<file path="src/rtl/generador_perfil_pasos_if.sv">
// Move request and step-clock signals between the motion controller and the step-rate generator.
interface generador_perfil_pasos_if #(
  parameter int unsigned CNT_W = 16
);
  logic             inicio;
  logic [CNT_W-1:0] pasosObjetivo;
  logic             direccion;
  logic             paro;
  logic             frecuencia;
  logic             direccionGiro;
  logic             ocupado;
  logic             terminado;
  logic [CNT_W-1:0] pasosRestantes;

  modport master (
    output inicio, pasosObjetivo, direccion, paro,
    input  frecuencia, direccionGiro, ocupado, terminado, pasosRestantes
  );

  modport slave (
    input  inicio, pasosObjetivo, direccion, paro,
    output frecuencia, direccionGiro, ocupado, terminado, pasosRestantes
  );
endinterface

</file>
<file path="src/rtl/generador_perfil_pasos.sv">
// Trapezoidal step-rate generator: counted burst of step edges with a linear-period
// acceleration ramp, cruise at MIN_DIV and a mirrored deceleration ramp.
module generador_perfil_pasos #(
  parameter int unsigned START_DIV = 250000,
  parameter int unsigned MIN_DIV   = 100000,
  parameter int unsigned ACCEL_DEC = 5000,
  parameter int unsigned DIV_W     = 20,
  parameter int unsigned CNT_W     = 16
) (
  input logic                     clk,
  input logic                     rst,
  generador_perfil_pasos_if.slave bus
);

  typedef enum logic [2:0] {IDLE, ACCEL, CRUISE, DECEL, DONE} estado_t;

  localparam logic [DIV_W-1:0] START_P = DIV_W'(START_DIV);
  localparam logic [DIV_W-1:0] MIN_P   = DIV_W'(MIN_DIV);
  localparam logic [DIV_W-1:0] ACC_P   = DIV_W'(ACCEL_DEC);

  estado_t          estado_q, estado_d;
  logic [DIV_W-1:0] periodo_q, periodo_d;
  logic [DIV_W-1:0] contador_q, contador_d;
  logic [CNT_W-1:0] rampa_q, rampa_d;
  logic [CNT_W-1:0] restantes_q, restantes_d;
  logic             paro_q, paro_d;
  logic             dir_q, dir_d;
  logic             frecuencia_q, frecuencia_d;
  logic             ocupado_q, ocupado_d;
  logic             terminado_q, terminado_d;

  logic [DIV_W-1:0] perUp, perDown;
  logic [CNT_W-1:0] remMenos, rampaMin;
  logic             activo_d;

  // Saturating period steps; the period never leaves [MIN_P, START_P] so neither subtraction underflows.
  always_comb begin
    perUp    = ((START_P - periodo_q) <= ACC_P) ? START_P : (periodo_q + ACC_P);
    perDown  = ((periodo_q - MIN_P) <= ACC_P) ? MIN_P : (periodo_q - ACC_P);
    remMenos = restantes_q - CNT_W'(1);
    rampaMin = (remMenos < rampa_q) ? remMenos : rampa_q;
  end

  always_comb begin
    estado_d    = estado_q;
    periodo_d   = periodo_q;
    contador_d  = contador_q;
    rampa_d     = rampa_q;
    restantes_d = restantes_q;
    paro_d      = paro_q;
    dir_d       = dir_q;
    terminado_d = 1'b0;

    case (estado_q)
      IDLE: begin
        if (bus.inicio) begin
          if (bus.pasosObjetivo != '0) begin
            restantes_d = bus.pasosObjetivo;
            dir_d       = bus.direccion;
            periodo_d   = START_P;
            rampa_d     = '0;
            contador_d  = '0;
            estado_d    = ACCEL;
          end else begin
            estado_d    = DONE;
            terminado_d = 1'b1;
          end
        end
      end

      ACCEL, CRUISE, DECEL: begin
        if (estado_q != DECEL && bus.paro) begin
          paro_d = 1'b1;
        end
        if (contador_q == periodo_q - DIV_W'(1)) begin
          contador_d  = '0;
          restantes_d = remMenos;
          if (remMenos == '0) begin
            estado_d    = DONE;
            terminado_d = 1'b1;
          end else if (estado_q != DECEL && (paro_q || remMenos <= rampa_q)) begin
            // Decelerate over as many steps as were spent accelerating.
            restantes_d = rampaMin;
            if (rampaMin == '0) begin
              estado_d    = DONE;
              terminado_d = 1'b1;
            end else begin
              estado_d  = DECEL;
              periodo_d = perUp;
            end
          end else if (estado_q == ACCEL) begin
            periodo_d = perDown;
            rampa_d   = rampa_q + CNT_W'(1);
            if (perDown == MIN_P) begin
              estado_d = CRUISE;
            end
          end else if (estado_q == DECEL) begin
            periodo_d = perUp;
          end
        end else begin
          contador_d = contador_q + DIV_W'(1);
        end
      end

      DONE: begin
        estado_d = IDLE;
        paro_d   = 1'b0;
      end

      default: estado_d = IDLE;
    endcase

    activo_d     = (estado_d == ACCEL) || (estado_d == CRUISE) || (estado_d == DECEL);
    ocupado_d    = activo_d;
    frecuencia_d = activo_d && (contador_d < (periodo_d >> 1));
  end

  always_ff @(posedge clk or posedge rst) begin
    if (rst) begin
      estado_q     <= IDLE;
      periodo_q    <= START_P;
      contador_q   <= '0;
      rampa_q      <= '0;
      restantes_q  <= '0;
      paro_q       <= 1'b0;
      dir_q        <= 1'b0;
      frecuencia_q <= 1'b0;
      ocupado_q    <= 1'b0;
      terminado_q  <= 1'b0;
    end else begin
      estado_q     <= estado_d;
      periodo_q    <= periodo_d;
      contador_q   <= contador_d;
      rampa_q      <= rampa_d;
      restantes_q  <= restantes_d;
      paro_q       <= paro_d;
      dir_q        <= dir_d;
      frecuencia_q <= frecuencia_d;
      ocupado_q    <= ocupado_d;
      terminado_q  <= terminado_d;
    end
  end

  assign bus.frecuencia     = frecuencia_q;
  assign bus.direccionGiro  = dir_q;
  assign bus.ocupado        = ocupado_q;
  assign bus.terminado      = terminado_q;
  assign bus.pasosRestantes = restantes_q;

endmodule

</file>
<file path="src/flat_wrapper.sv">
// flat-port wrapper written by rule: the top's interface ports become plain ports
module generador_perfil_pasos_flat 
#(
  parameter int unsigned START_DIV = 250000,
  parameter int unsigned MIN_DIV   = 100000,
  parameter int unsigned ACCEL_DEC = 5000,
  parameter int unsigned DIV_W     = 20,
  parameter int unsigned CNT_W     = 16
)
  (clk, rst, bus_inicio, bus_pasosObjetivo, bus_direccion, bus_paro, bus_frecuencia, bus_direccionGiro, bus_ocupado, bus_terminado, bus_pasosRestantes);
  generador_perfil_pasos_if #(.CNT_W(CNT_W)) bus_i ();
  input logic clk;
  input logic rst;
  input wire logic [$bits(bus_i.inicio)-1:0] bus_inicio;
  input wire logic [$bits(bus_i.pasosObjetivo)-1:0] bus_pasosObjetivo;
  input wire logic [$bits(bus_i.direccion)-1:0] bus_direccion;
  input wire logic [$bits(bus_i.paro)-1:0] bus_paro;
  output wire logic [$bits(bus_i.frecuencia)-1:0] bus_frecuencia;
  output wire logic [$bits(bus_i.direccionGiro)-1:0] bus_direccionGiro;
  output wire logic [$bits(bus_i.ocupado)-1:0] bus_ocupado;
  output wire logic [$bits(bus_i.terminado)-1:0] bus_terminado;
  output wire logic [$bits(bus_i.pasosRestantes)-1:0] bus_pasosRestantes;
  assign bus_i.inicio = bus_inicio;
  assign bus_i.pasosObjetivo = bus_pasosObjetivo;
  assign bus_i.direccion = bus_direccion;
  assign bus_i.paro = bus_paro;
  assign bus_frecuencia = bus_i.frecuencia;
  assign bus_direccionGiro = bus_i.direccionGiro;
  assign bus_ocupado = bus_i.ocupado;
  assign bus_terminado = bus_i.terminado;
  assign bus_pasosRestantes = bus_i.pasosRestantes;
  generador_perfil_pasos #(.START_DIV(START_DIV), .MIN_DIV(MIN_DIV), .ACCEL_DEC(ACCEL_DEC), .DIV_W(DIV_W), .CNT_W(CNT_W)) u_core (.clk(clk), .rst(rst), .bus(bus_i));
endmodule
</file>
<file path="config.mk">
export PLATFORM = asap7
export DESIGN_NAME = generador_perfil_pasos_flat
export DESIGN_NICKNAME = d
export VERILOG_FILES = /design/src/rtl/generador_perfil_pasos_if.sv /design/src/rtl/generador_perfil_pasos.sv /design/src/flat_wrapper.sv
export SDC_FILE = /design/constraint.sdc
export NUM_CORES = 1
export LEC_CHECK = 0
export BUFFER_PORTS_ARGS = -buffer_cell BUFx2_ASAP7_75t_R
export CAP_MARGIN = 20
export CORE_MARGIN = 1
export CORE_UTILIZATION = 35
export CORNER = BC
export CTS_BUF_LIST = BUFx4_ASAP7_75t_R
export CTS_CLUSTER_DIAMETER = 30
export DETAILED_ROUTE_END_ITERATION = 8
export GPL_TIMING_DRIVEN = 0
export SLEW_MARGIN = 20
export SYNTH_ARGS = -nofsm -noshare
export SYNTH_HDL_FRONTEND = slang
export SYNTH_SLANG_ARGS = --single-unit
</file>
<file path="constraint.sdc">
# times in ps, capacitances in fF
create_clock -name clk -period 1230 [get_ports clk]
set_input_delay 0 -clock clk [delete_from_list [all_inputs] [get_ports clk]]
set_output_delay 0 -clock clk [all_outputs]
set_load 2 [all_outputs]
</file>
<file path="asap7_excerpts/config.mk">
# From asap7/config.mk (excerpt)
# A value set with ?= is a default, which the design's own settings replace.
export DONT_USE_CELLS          = *x1p*_ASAP7* *xp*_ASAP7*
export DONT_USE_CELLS          += SDF* ICG*
export IO_PLACER_H             ?= M4
export IO_PLACER_V             ?= M5
export MIN_ROUTING_LAYER       ?= M2
export MIN_CLK_ROUTING_LAYER   ?= M4
export MAX_ROUTING_LAYER       ?= M7
</file>
<file path="asap7_excerpts/tech.lef">
# From asap7/lef/asap7_tech_1x_201209.lef (excerpt)
LAYER M1
  TYPE ROUTING ;
  DIRECTION VERTICAL ;
  PITCH 0.036 ;
  WIDTH 0.018 ;
END M1
LAYER M2
  TYPE ROUTING ;
  DIRECTION HORIZONTAL ;
  WIDTH 0.018 ;
  PITCH 0.045 0.036 ;
END M2
LAYER M3
  TYPE ROUTING ;
  DIRECTION VERTICAL ;
  PITCH 0.036 ;
  WIDTH 0.018 ;
END M3
LAYER M4
  TYPE ROUTING ;
  DIRECTION HORIZONTAL ;
  PITCH 0.048 ;
  WIDTH 0.024 ;
END M4
LAYER M5
  TYPE ROUTING ;
  DIRECTION VERTICAL ;
  PITCH 0.048 ;
  WIDTH 0.024 ;
END M5
LAYER M6
  TYPE ROUTING ;
  DIRECTION HORIZONTAL ;
  PITCH 0.064 ;
  WIDTH 0.032 ;
END M6
LAYER M7
  TYPE ROUTING ;
  DIRECTION VERTICAL ;
  PITCH 0.064 ;
  WIDTH 0.032 ;
  TYPE ROUTING ;
  DIRECTION VERTICAL ;
END M7
# From asap7/lef/asap7sc7p5t_28_R_1x_220121a.lef (excerpt)
SITE asap7sc7p5t
  CLASS CORE ;
  SIZE 0.054 BY 0.270 ;
END asap7sc7p5t
</file>
<file path="asap7_excerpts/setRC.tcl">
# From asap7/setRC.tcl (excerpt)
# kohm/um and fF/um, for estimates until the routed wires are extracted.
set_layer_rc -layer M2 -resistance 4.62311E-02 -capacitance 1.84542E-01
set_layer_rc -layer M3 -resistance 3.63251E-02 -capacitance 1.53955E-01
set_layer_rc -layer M4 -resistance 2.03083E-02 -capacitance 1.89434E-01
set_layer_rc -layer M5 -resistance 1.93005E-02 -capacitance 1.71593E-01
set_layer_rc -layer M6 -resistance 1.18619E-02 -capacitance 1.76146E-01
set_layer_rc -layer M7 -resistance 1.25311E-02 -capacitance 1.47030E-01
set_wire_rc -signal -resistance 3.23151E-02 -capacitance 1.73323E-01
set_wire_rc -clock -resistance 5.13971E-02 -capacitance 1.44549E-01
</file>
<file path="asap7_excerpts/cells.lib">
/* Excerpt of the cell library that the flow read, with its values unchanged. It holds, for a
   selection of cell families, the type with the most instances after synthesis of the first run.
   Some cells of the worst setup path after synthesis of the first run are included. Delay tables
   are given for some arcs of that path, cut to the rows and columns near its slews and loads. The
   other tables are samples, cut to their first index points. All files have the units and
   conditions of the first. Everything else is left out. */
/* asap7/lib/NLDM/asap7sc7p5t_AO_RVT_FF_nldm_211120.lib.gz */
library (asap7sc7p5t_AO_RVT_FF_nldm_211120) {
  delay_model : table_lookup;
  capacitive_load_unit (1,ff);
  leakage_power_unit : "1pW";
  time_unit : "1ps";
  voltage_unit : "1V";
  input_threshold_pct_fall : 50;
  input_threshold_pct_rise : 50;
  nom_temperature : 0;
  nom_voltage : 0.77;
  output_threshold_pct_fall : 50;
  output_threshold_pct_rise : 50;
  slew_lower_threshold_pct_fall : 10;
  slew_lower_threshold_pct_rise : 10;
  slew_upper_threshold_pct_fall : 90;
  slew_upper_threshold_pct_rise : 90;
  operating_conditions (PVT_0P77V_0C) {
    process : 1;
    temperature : 0;
    voltage : 0.77;
  }
  lu_table_template (delay_template_7x7_x1) {
    variable_1 : input_net_transition;
    variable_2 : total_output_net_capacitance;
  }
  power_lut_template (power_template_7x7_x1) {
    variable_1 : input_transition_time;
    variable_2 : total_output_net_capacitance;
  }
  cell (AO21x1_ASAP7_75t_R) {
    area : 0.08748;
    leakage_power () {
      value : 82.0151;
    }
    pin (Y) {
      direction : output;
      function : "(A1 * A2) + (B)";
      internal_power () {
        related_pin : "B";
        when : "(!A1 * !A2)";
        rise_power (power_template_7x7_x1) {
          index_1 ("5, 10, 20");
          index_2 ("0.72, 1.44, 2.88");
          values ( \
            "0.124563, 0.130423, 0.135505", \
            "0.118582, 0.123404, 0.128664", \
            "0.11508, 0.119451, 0.125006" \
          );
        }
      }
    }
    pin (A1) {
      direction : input;
      capacitance : 0.620008;
    }
    pin (A2) {
      direction : input;
      capacitance : 0.634173;
    }
    pin (B) {
      direction : input;
      capacitance : 0.634463;
    }
  }
  cell (AOI211x1_ASAP7_75t_R) {
    area : 0.17496;
    pin (Y) {
      direction : output;
      function : "(!A1 * !B * !C) + (!A2 * !B * !C)";
      timing () {
        related_pin : "A1";
        timing_sense : negative_unate;
        timing_type : combinational;
        cell_fall (delay_template_7x7_x1) {
          index_1 ("10, 20");
          index_2 ("1.44, 2.88, 5.76");
          values ( \
            "15.143, 21.05, 32.618", \
            "17.0942, 22.98, 34.6337" \
          );
        }
      }
    }
    pin (A1) {
      direction : input;
      capacitance : 0.91577;
    }
    pin (A2) {
      direction : input;
      capacitance : 0.997;
    }
    pin (B) {
      direction : input;
      capacitance : 0.975073;
    }
    pin (C) {
      direction : input;
      capacitance : 1.05968;
    }
  }
}
/* asap7/lib/NLDM/asap7sc7p5t_INVBUF_RVT_FF_nldm_220122.lib.gz */
library (asap7sc7p5t_INVBUF_RVT_FF_nldm_211120) {
  lu_table_template (delay_template_7x7_x1) {
    variable_1 : input_net_transition;
    variable_2 : total_output_net_capacitance;
  }
  cell (BUFx2_ASAP7_75t_R) {
    area : 0.0729;
    leakage_power () {
      value : 86.9786;
    }
    pin (Y) {
      direction : output;
      function : "A";
    }
    pin (A) {
      direction : input;
      capacitance : 0.577042;
    }
  }
  cell (BUFx6f_ASAP7_75t_R) {
    area : 0.1458;
    pin (Y) {
      direction : output;
      function : "A";
      timing () {
        related_pin : "A";
        timing_sense : positive_unate;
        timing_type : combinational;
        cell_fall (delay_template_7x7_x1) {
          index_1 ("5, 10, 20");
          index_2 ("2.88, 5.76, 11.52, 23.04");
          values ( \
            "11.6621, 13.293, 16.0337, 20.8956", \
            "13.3651, 14.9841, 17.745, 22.5971", \
            "16.4406, 18.0847, 20.795, 25.6444" \
          );
        }
      }
    }
    pin (A) {
      direction : input;
      capacitance : 1.33316;
    }
  }
  cell (INVx1_ASAP7_75t_R) {
    area : 0.04374;
    leakage_power () {
      value : 32.6162;
    }
    pin (Y) {
      direction : output;
      function : "!A";
    }
    pin (A) {
      direction : input;
      capacitance : 0.683716;
    }
  }
}
/* asap7/lib/NLDM/asap7sc7p5t_OA_RVT_FF_nldm_211120.lib.gz */
library (asap7sc7p5t_OA_RVT_FF_nldm_211120) {
  lu_table_template (delay_template_7x7_x1) {
    variable_1 : input_net_transition;
    variable_2 : total_output_net_capacitance;
  }
  cell (OA21x2_ASAP7_75t_R) {
    area : 0.10206;
    pin (Y) {
      direction : output;
      function : "(A1 * B) + (A2 * B)";
      timing () {
        related_pin : "A2";
        timing_sense : positive_unate;
        timing_type : combinational;
        cell_fall (delay_template_7x7_x1) {
          index_1 ("5, 10, 20");
          index_2 ("1.44, 2.88, 5.76, 11.52");
          values ( \
            "16.8908, 19.3758, 23.4994, 30.7403", \
            "18.2879, 20.7219, 24.8418, 32.0861", \
            "21.2878, 23.7336, 27.8441, 35.063" \
          );
        }
      }
    }
    pin (A1) {
      direction : input;
      capacitance : 0.618357;
    }
    pin (A2) {
      direction : input;
      capacitance : 0.64849;
    }
    pin (B) {
      direction : input;
      capacitance : 0.636321;
    }
  }
}
/* asap7/lib/NLDM/asap7sc7p5t_SIMPLE_RVT_FF_nldm_211120.lib.gz */
library (asap7sc7p5t_SIMPLE_RVT_FF_nldm_250407) {
  lu_table_template (delay_template_7x7) {
    variable_1 : input_net_transition;
    variable_2 : total_output_net_capacitance;
  }
  cell (AND4x1_ASAP7_75t_R) {
    area : 0.10206;
    pin (Y) {
      direction : output;
      function : "(A * B * C * D)";
      timing () {
        related_pin : "D";
        timing_sense : positive_unate;
        timing_type : combinational;
        cell_rise (delay_template_7x7) {
          index_1 ("5, 10");
          index_2 ("0.72, 1.44");
          values ( \
            "21.5407, 24.4278", \
            "22.1376, 25.022" \
          );
        }
      }
    }
    pin (A) {
      direction : input;
      capacitance : 0.65759;
    }
    pin (B) {
      direction : input;
      capacitance : 0.613859;
    }
    pin (C) {
      direction : input;
      capacitance : 0.612111;
    }
    pin (D) {
      direction : input;
      capacitance : 0.630056;
    }
  }
  cell (OR5x1_ASAP7_75t_R) {
    area : 0.11664;
    pin (Y) {
      direction : output;
      function : "(A) + (B) + (C) + (D) + (E)";
      timing () {
        related_pin : "B";
        timing_sense : positive_unate;
        timing_type : combinational;
        cell_fall (delay_template_7x7) {
          index_1 ("20, 40");
          index_2 ("2.88, 5.76, 11.52");
          values ( \
            "38.9584, 47.469, 62.2066", \
            "43.0967, 51.6327, 66.4131" \
          );
        }
      }
    }
    pin (A) {
      direction : input;
      capacitance : 0.56734;
    }
    pin (B) {
      direction : input;
      capacitance : 0.522478;
    }
    pin (C) {
      direction : input;
      capacitance : 0.520474;
    }
    pin (D) {
      direction : input;
      capacitance : 0.52088;
    }
    pin (E) {
      direction : input;
      capacitance : 0.561649;
    }
  }
}
/* asap7/lib/NLDM/asap7sc7p5t_SEQ_RVT_FF_nldm_220123.lib */
library (asap7sc7p5t_SEQ_RVT_FF_nldm_220123) {
  power_lut_template (passive_power_template_7x1) {
    variable_1 : input_transition_time;
  }
  cell (DFFASRHQNx1_ASAP7_75t_R) {
    area : 0.37908;
    leakage_power () {
      value : 190.671;
    }
    pin (QN) {
      direction : output;
      function : "IQN";
    }
    pin (CLK) {
      direction : input;
      capacitance : 0.503152;
      internal_power () {
        when : "(!D * !RESETN * !SETN * !QN)";
        rise_power (passive_power_template_7x1) {
          index_1 ("5, 10, 20");
          values ( \
            "0.3345, 0.32966, 0.324972" \
          );
        }
      }
    }
    pin (D) {
      direction : input;
      capacitance : 0.623429;
    }
    pin (RESETN) {
      direction : input;
      capacitance : 0.802909;
    }
    pin (SETN) {
      direction : input;
      capacitance : 1.16446;
    }
    ff (IQN,IQNN) {
      clear : "!SETN";
      clocked_on : "CLK";
      next_state : "!D";
      preset : "!RESETN";
    }
  }
}
</file>
=== The excerpt's cells in the synthesized netlist of the first run ===
{| class="wikitable"
|+ Instances and area
! cell type !! number !! area of all instances (sq um)
|-
| AO21x1 || 101 || 8.835
|-
| BUFx2 || 89 || 6.488
|-
| INVx1 || 89 || 3.893
|-
| DFFASRHQNx1 || 79 || 29.947
|-
| OA21x2 || 38 || 3.878
|-
| AND4x1 || 25 || 2.552
|-
| OR5x1 || 18 || 2.100
|-
| AOI211x1 || 15 || 2.624
|-
| BUFx6f || 6 || 0.875
|-
| types not in the excerpt (38) || 654 || 75.626
|-
| all cells || 1114 || 136.819
|}

=== Slew, load and delay along the worst setup path after synthesis of the first run ===
OpenSTA, ideal clock, no wires.

* Path kind: register to register
* Launch clock arrival: 0.0 ps

{| class="wikitable"
|+ Arcs
! cell type !! arc !! edges !! input slew (ps) !! load (fF) !! arc delay (ps)
|-
| DFFASRHQNx1 || CLK->QN || rise->rise || 0.0 || 1.33 || 38.4
|-
| BUFx6f || A->Y || rise->rise || 17.7 || 5.56 || 16.3
|-
| AND4x1 || D->Y || rise->rise || 9.2 || 1.33 || 24.5
|-
| BUFx6f || A->Y || rise->rise || 14.4 || 8.65 || 17.0
|-
| AND3x2 || C->Y || rise->rise || 12.2 || 2.22 || 23.4
|-
| BUFx6f || A->Y || rise->rise || 13.0 || 8.14 || 16.4
|-
| AO32x1 || A2->Y || rise->rise || 11.6 || 0.91 || 18.8
|-
| AOI211x1 || A1->Y || rise->fall || 11.2 || 4.42 || 27.5
|-
| OA211x2 || B->Y || fall->fall || 48.8 || 1.88 || 40.6
|-
| AO211x2 || B->Y || fall->fall || 12.8 || 8.13 || 28.3
|-
| OR5x1 || B->Y || fall->fall || 24.5 || 3.21 || 40.8
|-
| AO221x1 || A2->Y || fall->fall || 25.2 || 1.33 || 26.9
|-
| BUFx6f || A->Y || fall->fall || 12.0 || 5.74 || 15.6
|-
| BUFx6f || A->Y || fall->fall || 8.4 || 8.88 || 15.9
|-
| OA21x2 || A2->Y || fall->fall || 11.0 || 2.67 || 20.6
|-
| OA21x2 || A2->Y || fall->fall || 11.3 || 3.60 || 22.1
|-
| AO21x1 || A1->Y || fall->fall || 13.5 || 1.42 || 18.9
|-
| OA211x2 || B->Y || fall->fall || 10.8 || 0.62 || 25.8
|-
| OA21x2 || A1->Y || fall->fall || 9.2 || 0.53 || 16.3
|-
| AO221x1 || C->Y || fall->fall || 5.9 || 0.98 || 22.1
|-
| AOI211x1 || B->Y || fall->rise || 10.1 || 0.62 || 10.1
|}

* Arrival time: 486.4 ps
* Required time: 1214.7 ps
* Path slack: 728.2 ps

==> metrics.yaml, run 1 <==
clk_latency_ps: 51
crit_chain: "BUFx2, AND4x1, AND3x2, BUFx6f, AO32x1, AOI211x1, OA211x2, AO211x2, OAI21x1, AOI221x1, OA211x2, OR4x1, AND4x1, OA211x2, OA21x2, AO221x1, AOI211x1"
placementRows: 72
clock_sink_count: 79
outcome: "finished clean"
postRouteAntennaNets: 0
hold_class: "input pin to async pin"
slew_headroom: 0.695
drt_iter0_markers: 271
rsz0062_at_grt: "false"
start_util: 0.357
die-area_um2: 474
worst_r2r_path_depth: 17
antenna_cells: 0
fillCellCount: 1960
cts_tree: "done"
place_ws_ps: 682
num-nets-final: 1308
cp_top_family: "compound AO/OA/AOI/OAI gates"
io_buffer_count: 40
cts.clk_slew.worst_paths_ps: 19
p_per_area_nw_per_um2: 3700
ys_seq_area_frac: 0.219
final_cells: 1436
drc: 0
numCtsBuffers: 9
cp_data_arrival_time_ps: 592
wl_um: 3740
grt_pass1_vias: 9939
critPathLaunch: "u_core.bus.pasosRestantes[3]$_DFFE_PP0P_"
yosys_warnings: 1
crit_required_ps: 1267
start_kind: "register"
cp_common_cell: "OA211x2"
report.final.slew_viol_count: 0
dr.pass1.iters: 6
setup_viol: 0
vias: 11400
hpwl_um: 2920
endpoint_kind: "register"
postCtsSetupBuffers: 0
cts_max_level: 3
fin_crit_ps: 555
path_max_fanout: 10
r2r-start: "u_core.bus.pasosRestantes[3]$_DFFE_PP0P_"
gp_congestion: 0.621
fin_worst_skew_ps: 4.08
layout-drive-gt1-share: 0.365
async_reset_ff_frac: 1.00
core-area_um2: 383
grt_pass1_wl_um: 5610
routedWlPerCell_um: 2.60
ys.flop_type: "DFFASRHQNx1"
cp.depth: 17
grt_max_degree: 31
root_buffer: "BUFx4"
die_w_um: 21.8
max_freq_ghz: 1.80
clockBufferDepth: 2
die_h_um: 21.8
syn_to_final_growth_pct: 11.6
critical_path.slowest_cell: "AOI221x1"
fin_crit_sh: 0.451
vdd_drop_max_v: 0.00132
synth-seq-cells: 79
tightest_slew_ps: 97.8
max_cap_viol_count: 0
path_buf_inv: 2
syn_avg_cell_area_um2: 0.123
synth.distinct_cells: 47
critPathKind: "register to register"
dp.cells: 1379
final_hold_viol_count: 0
grt_usage: 0.0937
num_io_pins: 41
gr-total-overflow: 0
p_leak_nw: 95.6
slowest_delay_ps: 55
syn_inst: 1114
setup_ws_ps: 675
tns_ps: 0
via_per_inst: 7.93
syn-cell-area_um2: 137
## layout by cell type, fill, tap and decap left out, drive strengths merged, types with 3 or more instances in the layout
cell | synthesis | final
NOR2 | 52 | 52
AND2 | 42 | 42
OA21 | 38 | 38
TIEHI | 1 | 79
AO21 | 101 | 101
NAND2 | 72 | 72
AOI221 | 5 | 5
BUF | 102 | 196
OR5 | 18 | 18
AO222 | 3 | 3
INV | 89 | 95
XNOR2 | 53 | 53
AOI22 | 10 | 10
OA31 | 5 | 5
AND4 | 25 | 25
DFFASRHQN | 79 | 79
XOR2 | 19 | 19
AO32 | 16 | 16
AO211 | 9 | 9
AO22 | 7 | 7
NOR3 | 5 | 5
AND5 | 20 | 20
OR2 | 36 | 36
AOI211 | 15 | 15
AO221 | 9 | 9
AO31 | 16 | 16
OR3 | 70 | 70
OA211 | 33 | 33
OR4 | 25 | 25
OAI21 | 30 | 30
AND3 | 62 | 62
NAND3 | 13 | 13
OA22 | 4 | 4
AOI21 | 22 | 22
## worst paths after layout
check	end	slack, ps
max	u_core.bus.frecuencia$_DFF_PP0_	675
min	u_core.bus.direccionGiro$_DFFE_PP0P_	2
max reg2reg	u_core.bus.frecuencia$_DFF_PP0_	675
min reg2reg	u_core.bus.pasosRestantes[15]$_DFFE_PP0P_	48
max in group asynchronous	u_core.bus.pasosRestantes[4]$_DFFE_PP0P_	1184
min in group clk	u_core.bus.pasosRestantes[0]$_DFFE_PP0P_	4
## power breakdown
group	internal [mW]	switching, mW	leakage (nW)	total [mW]
Clock	0.0209	0.0351	0.957	0.0559
Sequential	0.0861	0.0103	8.50	0.0964
Combinational	0.192	0.221	86.1	0.413
## routing by layer
metal  GRT usage  share of wire  vias up  routed length [µm]
M7             0              0        -                   0
M4        0.0172          0.081       52                 304
M1             -              -     4297                   -
M6             0        0.00080        0                   3
M2         0.222           0.40     6422                1480
M5        0.0132          0.015        4                  55
M3         0.199           0.51      614                1890
## per-stage QoR
stage          power [mW]  hold slack, ps   util  area, µm²
2_1_floorplan       0.450            5.18      -        140
3_3_place_gp        0.503            22.3  0.385        147
3_5_place_dp        0.505            9.37  0.387        148
4_1_cts             0.565           0.518  0.398        153
5_1_grt             0.585            1.28  0.398        153
6_report            0.566            2.30  0.398        153
## cell families after synthesis
logic type / synth area share
flops: 0.219
buf+inv: 0.0870
other cells: 0.000320
xor+xnor: 0.0845
simple gates: 0.309
compound gates: 0.300
fa+ha+maj: 0.000959
## Yosys cell counts (all sizes together), types with 22 or more instances
| cell | count | area, µm² |
|---|---|---|
| AO21 | 101 | 8.84 |
| AOI21 | 22 | 2.57 |
| AND2 | 42 | 3.67 |
| AND4 | 25 | 2.55 |
| BUF | 102 | 8.00 |
| OA21 | 38 | 3.88 |
| OR3 | 70 | 6.12 |
| INV | 89 | 3.89 |
| NAND2 | 72 | 6.36 |
| NOR2 | 52 | 4.55 |
| OAI21 | 30 | 3.50 |
| OA211 | 33 | 3.85 |
| XNOR2 | 53 | 8.51 |
| OR4 | 25 | 2.55 |
| OR2 | 36 | 3.15 |
| AND3 | 62 | 5.44 |
| DFFASRHQN | 79 | 29.9 |
## layout make-up
cell class | instances | area, µm² | area share
Buffer | 102 | 8.00 | 0.0524
Clock buffer | 10 | 1.02 | 0.00668
Clock inverter | 6 | 0.350 | 0.00229
Inverter | 89 | 3.91 | 0.0256
Multi-Input combinational cell | 843 | 94.9 | 0.622
Sequential cell | 79 | 29.9 | 0.196
Tap cell | 144 | 4.20 | 0.0275
Tie cell | 79 | 3.46 | 0.0226
Timing Repair Buffer | 84 | 6.87 | 0.0450
## sequential cells by signal, summed over array words and instances, names as in the netlist
name and cells:
u_core.bus.direccionGiro 1, u_core.bus.frecuencia 1, u_core.bus.ocupado 1, u_core.bus.pasosRestantes 16
u_core.contador_q 20, u_core.estado_q 3, u_core.paro_q 1, u_core.periodo_q 20
u_core.rampa_q 16
## timing repair
| item | 4_1_cts | 5_1_grt |
|---|---|---|
| resized for setup | 0 | 0 |
| hold buffers | 41 | 0 |
| endpoints found under the hold margin | 78 | 0 |
## worst register-to-register path, delay by kind of cell, from the launching register on
kind	cells	stage delay (ps)
AO/OA/AOI/OAI	11	345
buffers and inverters	2	41
flip-flops	1	40
AND/OR/NAND/NOR	4	117
No activity file was read; power rests on OpenSTA's default activity.
==> run 2: changes to the inputs <==
==> constraint.sdc (replaced) <==
# times in ps, capacitances in fF
create_clock -name clk -period 500 [get_ports clk]
set_input_delay 0 -clock clk [delete_from_list [all_inputs] [get_ports clk]]
set_output_delay 0 -clock clk [all_outputs]
set_load 2 [all_outputs]
==> run 2 against run 1 <==
Clock skew shrank 0.21 ps. Core utilization is 1.6 points higher. Via count is 4.2% higher. Combinational power rose to 2.8 times the previous value. First-iteration DRC count is 28% higher. Cell area increased by 4.1%. Global-route usage up 0.25 points. The run now ends with negative setup slack unresolved. Clock power increased by 150%. Die area unchanged. Non-clock buffer count up 56. Hold slack better by 2.3 ps.
==> metrics.yaml, run 2 (same netlist as run 1, synthesis figures left out) <==
timing.rr.end: "u_core.bus.frecuencia$_DFF_PP0_"
layout-drive-gt1-share: 0.398  # +0.0331
slew_headroom: 0.704  # +0.00977
fin_crit_sh: 1.01  # +0.559
die-area_um2: 474  # unchanged
dr.pass1.iters: 4  # -2
worst_r2r_path_depth: 20  # +3
p_per_area_nw_per_um2: 9570  # +160%
final_cells: 1492  # +3.9%
wl_um: 3880  # +3.7%
report.final.slew_viol_count: 0  # unchanged
drt_iter0_markers: 346  # +28%
place_ws_ps: -54.4  # -737 ps
die_w_um: 21.8  # unchanged
cp_data_arrival_time_ps: 543  # -49 ps
path_buf_inv: 5  # +3
syn_to_final_growth_pct: 16.2
r2r-start: "u_core.bus.pasosRestantes[4]$_DFFE_PP0P_"
via_per_inst: 7.96  # +0.33%
root_buffer: "BUFx4"
grt_pass1_vias: 10200  # +2.8%
fin_worst_skew_ps: 3.87  # -0.207 ps
core-area_um2: 383  # unchanged
vias: 11900  # +4.2%
rsz0062_at_grt: "true"
postRouteAntennaNets: 0  # unchanged
critPathKind: "register to register"
grt_max_degree: 32  # +3.2%
max_cap_viol_count: 0  # unchanged
regArea_um2: 29.9  # unchanged
routedWlPerCell_um: 2.60  # -0.17%
num-nets-final: 1364  # +4.3%
violations: "negative setup slack"
r2r_setup_slack_ps: -5  # -680 ps
critPathLaunch: "u_core.bus.pasosRestantes[4]$_DFFE_PP0P_"
crit_required_ps: 537  # -730 ps
placementRows: 72  # unchanged
multi_input_comb_area_um2: 95.7  # +0.84%
final_cell_mix: "BUFx2 (167), AO21x1 (101), INVx1 (88)"
setup_viol: 1  # +1
clock_sink_count: 79  # unchanged
outcome: "finished with violations"
start_kind: "register"
final_common_cell: "BUFx2"
fin_crit_ps: 505  # -49.8 ps
slowest_delay_ps: 44  # -11 ps
p_leak_nw: 103  # +8.1%
vdd_drop_max_v: 0.00344  # +160%
clockBufferDepth: 2  # unchanged
path_max_fanout: 10  # unchanged
hpwl_um: 2930  # +0.28%
max_freq_ghz: 1.98  # +9.9%
grt_pass1_wl_um: 5760  # +2.6%
endpoint: "u_core.bus.frecuencia$_DFF_PP0_"
grt_usage: 0.0962  # +0.00251
tightest_slew_ps: 94.6  # -3.13 ps
cp_top_family: "compound AO/OA/AOI/OAI gates"
start_util: 0.357  # unchanged
setup_ws_ps: -5.33  # -680 ps
cp.depth: 20  # +3
cp_common_cell: "BUFx6f"
endpoint_kind: "register"
drc: 0  # unchanged
dp.cells: 1378  # -0.073%
cts_tree: "done"
critical_path.slowest_cell: "DFFASRHQNx1"
crit_chain: "BUFx6f, AND4x1, BUFx6f, AND3x4, BUFx12f, AO32x1, AOI211x1, OA211x2, AO211x2, BUFx6f, OR4x1, AO221x1, BUFx6f, OA211x2, OA33x2, NAND2x2, XNOR2x2, AO32x1, AO221x1, AOI211x1"
top_regs: "u_core.contador_q x20, u_core.periodo_q x20"
gr-total-overflow: 0  # unchanged
die_h_um: 21.8  # unchanged
cts_max_level: 3  # unchanged
numCtsBuffers: 9  # unchanged
gp_congestion: 0.619  # -0.45%
cts.clk_slew.worst_paths_ps: 19  # about the same
num_io_pins: 41  # unchanged
fillCellCount: 1977  # +0.87%
antenna_cells: 0  # unchanged
io_buffer_count: 40  # unchanged
final_hold_viol_count: 0  # unchanged
clk_latency_ps: 52  # about the same
hold_class: "input pin to register"
run 2: power breakdown:
part,internal [mW],switching [mW]
logic,0.568,0.578
clock network,0.0513,0.0875
registers,0.212,0.0244
run 2: metal layers:
metal	wire length, µm	track usage
M6	0	0
M4	387	0.0283
M2	1480	0.221
M5	54	0.0138
M3	1960	0.202
M7	0	0
run 2: timing repair:
action,CTS,global route
hold endpoints to repair,49,0
endpoints found under the setup margin,4,3
gates resized for setup,17,6
pin swaps,25,17
hold buffers,46,0
setup buffers,40,12
run 2: area by class of cell:
| type | count | area share |
|---|---|---|
| Tie cell | 79 | 0.0217 |
| Timing Repair Buffer | 140 | 0.0743 |
| Buffer | 102 | 0.0538 |
| Multi-Input combinational cell | 843 | 0.602 |
| Clock inverter | 6 | 0.00220 |
| Sequential cell | 79 | 0.188 |
| Tap cell | 144 | 0.0264 |
| Inverter | 89 | 0.0246 |
| Clock buffer | 10 | 0.00642 |
run 2: worst reg2reg max path, stage delays in order (launching register included):
cell,delay [ps]
DFFASRHQNx1,44
BUFx6f,17
AND4x1,25
BUFx6f,14
AND3x4,23
BUFx12f,16
AO32x1,20
AOI211x1,20
OA211x2,38
AO211x2,23
BUFx6f,16
OR4x1,26
AO221x1,24
BUFx6f,16
OA211x2,32
OA33x2,39
NAND2x2,11
XNOR2x2,27
AO32x1,20
AO221x1,26
AOI211x1,16
run 2: how the worst min path moves through the flow:
stage | start | endpoint | slack, ps | cells past startpoint
floorplan | bus_pasosObjetivo[15] | u_core.bus.pasosRestantes[15]$_DFFE_PP0P_ | 5 | 2
global placement | bus_pasosObjetivo[3] | u_core.bus.pasosRestantes[3]$_DFFE_PP0P_ | 22 | 2
detailed placement | rst | u_core.bus.direccionGiro$_DFFE_PP0P_ | 18 | 2
CTS | bus_pasosObjetivo[5] | u_core.bus.pasosRestantes[5]$_DFFE_PP0P_ | 1 | 5
global route | bus_pasosObjetivo[5] | u_core.bus.pasosRestantes[5]$_DFFE_PP0P_ | 1 | 5
finish | bus_pasosObjetivo[5] | u_core.bus.pasosRestantes[5]$_DFFE_PP0P_ | 5 | 5
run 2: per-stage QoR:
stage | area, µm² | utilization | setup TNS (ps) | power (mW) | hold WS, ps
after floorplan | 140 | - | 0 | 1.12 | 5.18
after global placement | 148 | 0.385 | -121 | 1.25 | 22.4
after detailed placement | 148 | 0.387 | -126 | 1.25 | 17.5
after CTS | 158 | 0.411 | -4.56 | 1.49 | 1.03
after global routing | 159 | 0.415 | -14.1 | 1.57 | 1.41
final | 159 | 0.415 | -5.33 | 1.52 | 4.58
==> run 3: changes to the inputs <==
==> constraint.sdc (replaced) <==
# times in ps, capacitances in fF
create_clock -name clk -period 510 [get_ports clk]
set_input_delay 0 -clock clk [delete_from_list [all_inputs] [get_ports clk]]
set_output_delay 0 -clock clk [all_outputs]
set_load 2 [all_outputs]
==> run 3 against run 2 <==
The run now ends clean. Setup slack better by 9.4 ps. Sequential share of layout area is 0.13 points higher. Non-clock buffer count is 11 lower.
==> metrics.yaml, run 3 (same netlist as run 1, synthesis figures left out) <==
timing.rr.end: "u_core.bus.frecuencia$_DFF_PP0_"
setup_viol: 0  # -1
wl_um: 3800  # -1.8%
start_util: 0.357  # unchanged
root_buffer: "BUFx4"
multi_input_comb_area_um2: 95.6  # -0.12%
fillCellCount: 1965  # -0.61%
slew_headroom: 0.694  # -0.0107
numCtsBuffers: 9  # unchanged
hpwl_um: 2920  # -0.28%
top_regs: "u_core.contador_q x20, u_core.periodo_q x20"
fin_crit_sh: 0.992  # -0.0187
gp_congestion: 0.621  # +0.45%
worst_r2r_path_depth: 19  # -5.0%
max_cap_viol_count: 0  # unchanged
clock_sink_count: 79  # unchanged
postLayoutCoreUtil: 0.412  # -0.00289
grt_max_degree: 31  # -3.1%
grt_pass1_vias: 10100  # -1.4%
fin_worst_skew_ps: 4.00  # +0.121 ps
routedWlPerCell_um: 2.57  # -1.1%
rsz0062_at_grt: "true"
final_cell_mix: "BUFx2 (165), AO21x1 (101), INVx1 (88)"
p_per_area_nw_per_um2: 9360  # -2.2%
p_leak_nw: 102  # -1.6%
start_kind: "register"
cp_data_arrival_time_ps: 550  # +8 ps
layout-drive-gt1-share: 0.392  # -0.00570
vdd_drop_max_v: 0.00341  # -0.92%
p_total_mw: 1.48  # -2.9%
place_ws_ps: -37.9  # +16.5 ps
critPathKind: "register to register"
path_max_fanout: 10  # unchanged
critical_path.slowest_cell: "DFFASRHQNx1"
crit_required_ps: 555  # +17 ps
r2r-start: "u_core.bus.pasosRestantes[0]$_DFFE_PP0P_"
die_h_um: 21.8  # unchanged
vias: 11700  # -1.3%
max_freq_ghz: 1.98  # -0.11%
tightest_slew_ps: 98.1  # +3.44 ps
cts.clk_slew.worst_paths_ps: 20  # about the same
num_io_pins: 41  # unchanged
cts_max_level: 3  # unchanged
dr.pass1.iters: 4  # unchanged
die-area_um2: 474  # unchanged
via_per_inst: 7.92  # -0.52%
report.final.slew_viol_count: 0  # unchanged
slowest_delay_ps: 44  # about the same
fin_crit_ps: 506  # +0.575 ps
postRouteAntennaNets: 0  # unchanged
core-area_um2: 383  # unchanged
drc: 0  # unchanged
clockBufferDepth: 2  # unchanged
setup_ws_ps: 4.10  # +9.42 ps
regArea_um2: 29.9  # unchanged
io_buffer_count: 40  # unchanged
tns_ps: 0  # +5.33 ps
hold_class: "input pin to async pin"
grt_pass1_wl_um: 5670  # -1.5%
endpoint_kind: "register"
clk_latency_ps: 51  # about the same
final_hold_viol_count: 0  # unchanged
drt_iter0_markers: 303  # -12%
final_common_cell: "BUFx2"
num-nets-final: 1353  # -0.81%
die_w_um: 21.8  # unchanged
r2r_setup_slack_ps: 4  # +9 ps
outcome: "finished clean"
placementRows: 72  # unchanged
cts_tree: "done"
crit_chain: "BUFx6f, AND4x2, BUFx6f, NAND3x1, OR4x1, AO33x2, OA211x2, AO211x2, OR5x1, BUFx3, AOI221x1, BUFx3, OA31x2, OA33x2, AO21x1, AND5x2, AND5x2, AO221x1, AOI211x1"
gr-total-overflow: 0  # unchanged
syn_to_final_growth_pct: 15.4
grt_usage: 0.0947  # -0.00149
antenna_cells: 0  # unchanged
[run 3: cell types whose count changed in the layout (fill, tap and decap cells not counted), sizes merged]
| cell | delta |
|---|---|
| BUF | -11 |
[run 3: layer usage]
| metal | wire, µm | global-route usage | up-vias |
|---|---|---|---|
| M6 | 0 | 0 | 0 |
| M3 | 1920 | 0.202 | 725 |
| M5 | 63 | 0.0136 | 0 |
| M1 | - | - | 4387 |
| M2 | 1480 | 0.223 | 6545 |
| M7 | 0 | 0 | - |
| M4 | 339 | 0.0183 | 66 |
[run 3: per-stage QoR]
step	std cells	area [µm²]	hold slack (ps)
final	1481	158	2.56
after global routing	1481	158	1.41
after CTS	1458	155	0.518
after detailed placement	1379	148	9.37
after global placement	1376	147	22.3
after floorplan	1192	140	5.18
[run 3: layout make-up]
class | count | share of cell area
Buffer | 102 | 0.0526
Clock inverter | 6 | 0.00222
Clock buffer | 10 | 0.00646
Tap cell | 144 | 0.0266
Inverter | 89 | 0.0248
Multi-Input combinational cell | 843 | 0.606
Timing Repair Buffer | 129 | 0.0701
Sequential cell | 79 | 0.190
Tie cell | 79 | 0.0219
[run 3: where the power goes]
group | internal [mW] | switching, mW | total [mW]
registers | 0.208 | 0.0256 | 0.233
logic | 0.551 | 0.558 | 1.11
clock network | 0.0504 | 0.0846 | 0.135
[run 3: how the worst max path moves through the flow]
stage                                      endpoint  slack [ps]                                      from
floorplan           u_core.bus.frecuencia$_DFF_PP0_           8  u_core.bus.pasosRestantes[7]$_DFFE_PP0P_
global placement    u_core.bus.frecuencia$_DFF_PP0_         -38  u_core.bus.pasosRestantes[3]$_DFFE_PP0P_
detailed placement  u_core.bus.frecuencia$_DFF_PP0_         -38  u_core.bus.pasosRestantes[3]$_DFFE_PP0P_
CTS                 u_core.bus.frecuencia$_DFF_PP0_         0.4  u_core.bus.pasosRestantes[7]$_DFFE_PP0P_
global route        u_core.bus.frecuencia$_DFF_PP0_          -4  u_core.bus.pasosRestantes[0]$_DFFE_PP0P_
finish              u_core.bus.frecuencia$_DFF_PP0_           4  u_core.bus.pasosRestantes[0]$_DFFE_PP0P_
[run 3: critical path, delay by kind of cell (launching register included)]
family          cells  cell delay (ps)
simple gates        6              168
compound gates      9              205
flops               1               44
buf+inv             4               76
[run 3: timing repair]
action / in CTS / in global routing
hold buffers: 41 / 0
setup endpoints to repair: 4 / 2
setup buffers: 22 / 21
hold endpoints to repair: 78 / 0
gates cloned: 0 / 2
pin swaps: 13 / 16
gates resized for setup: 10 / 13
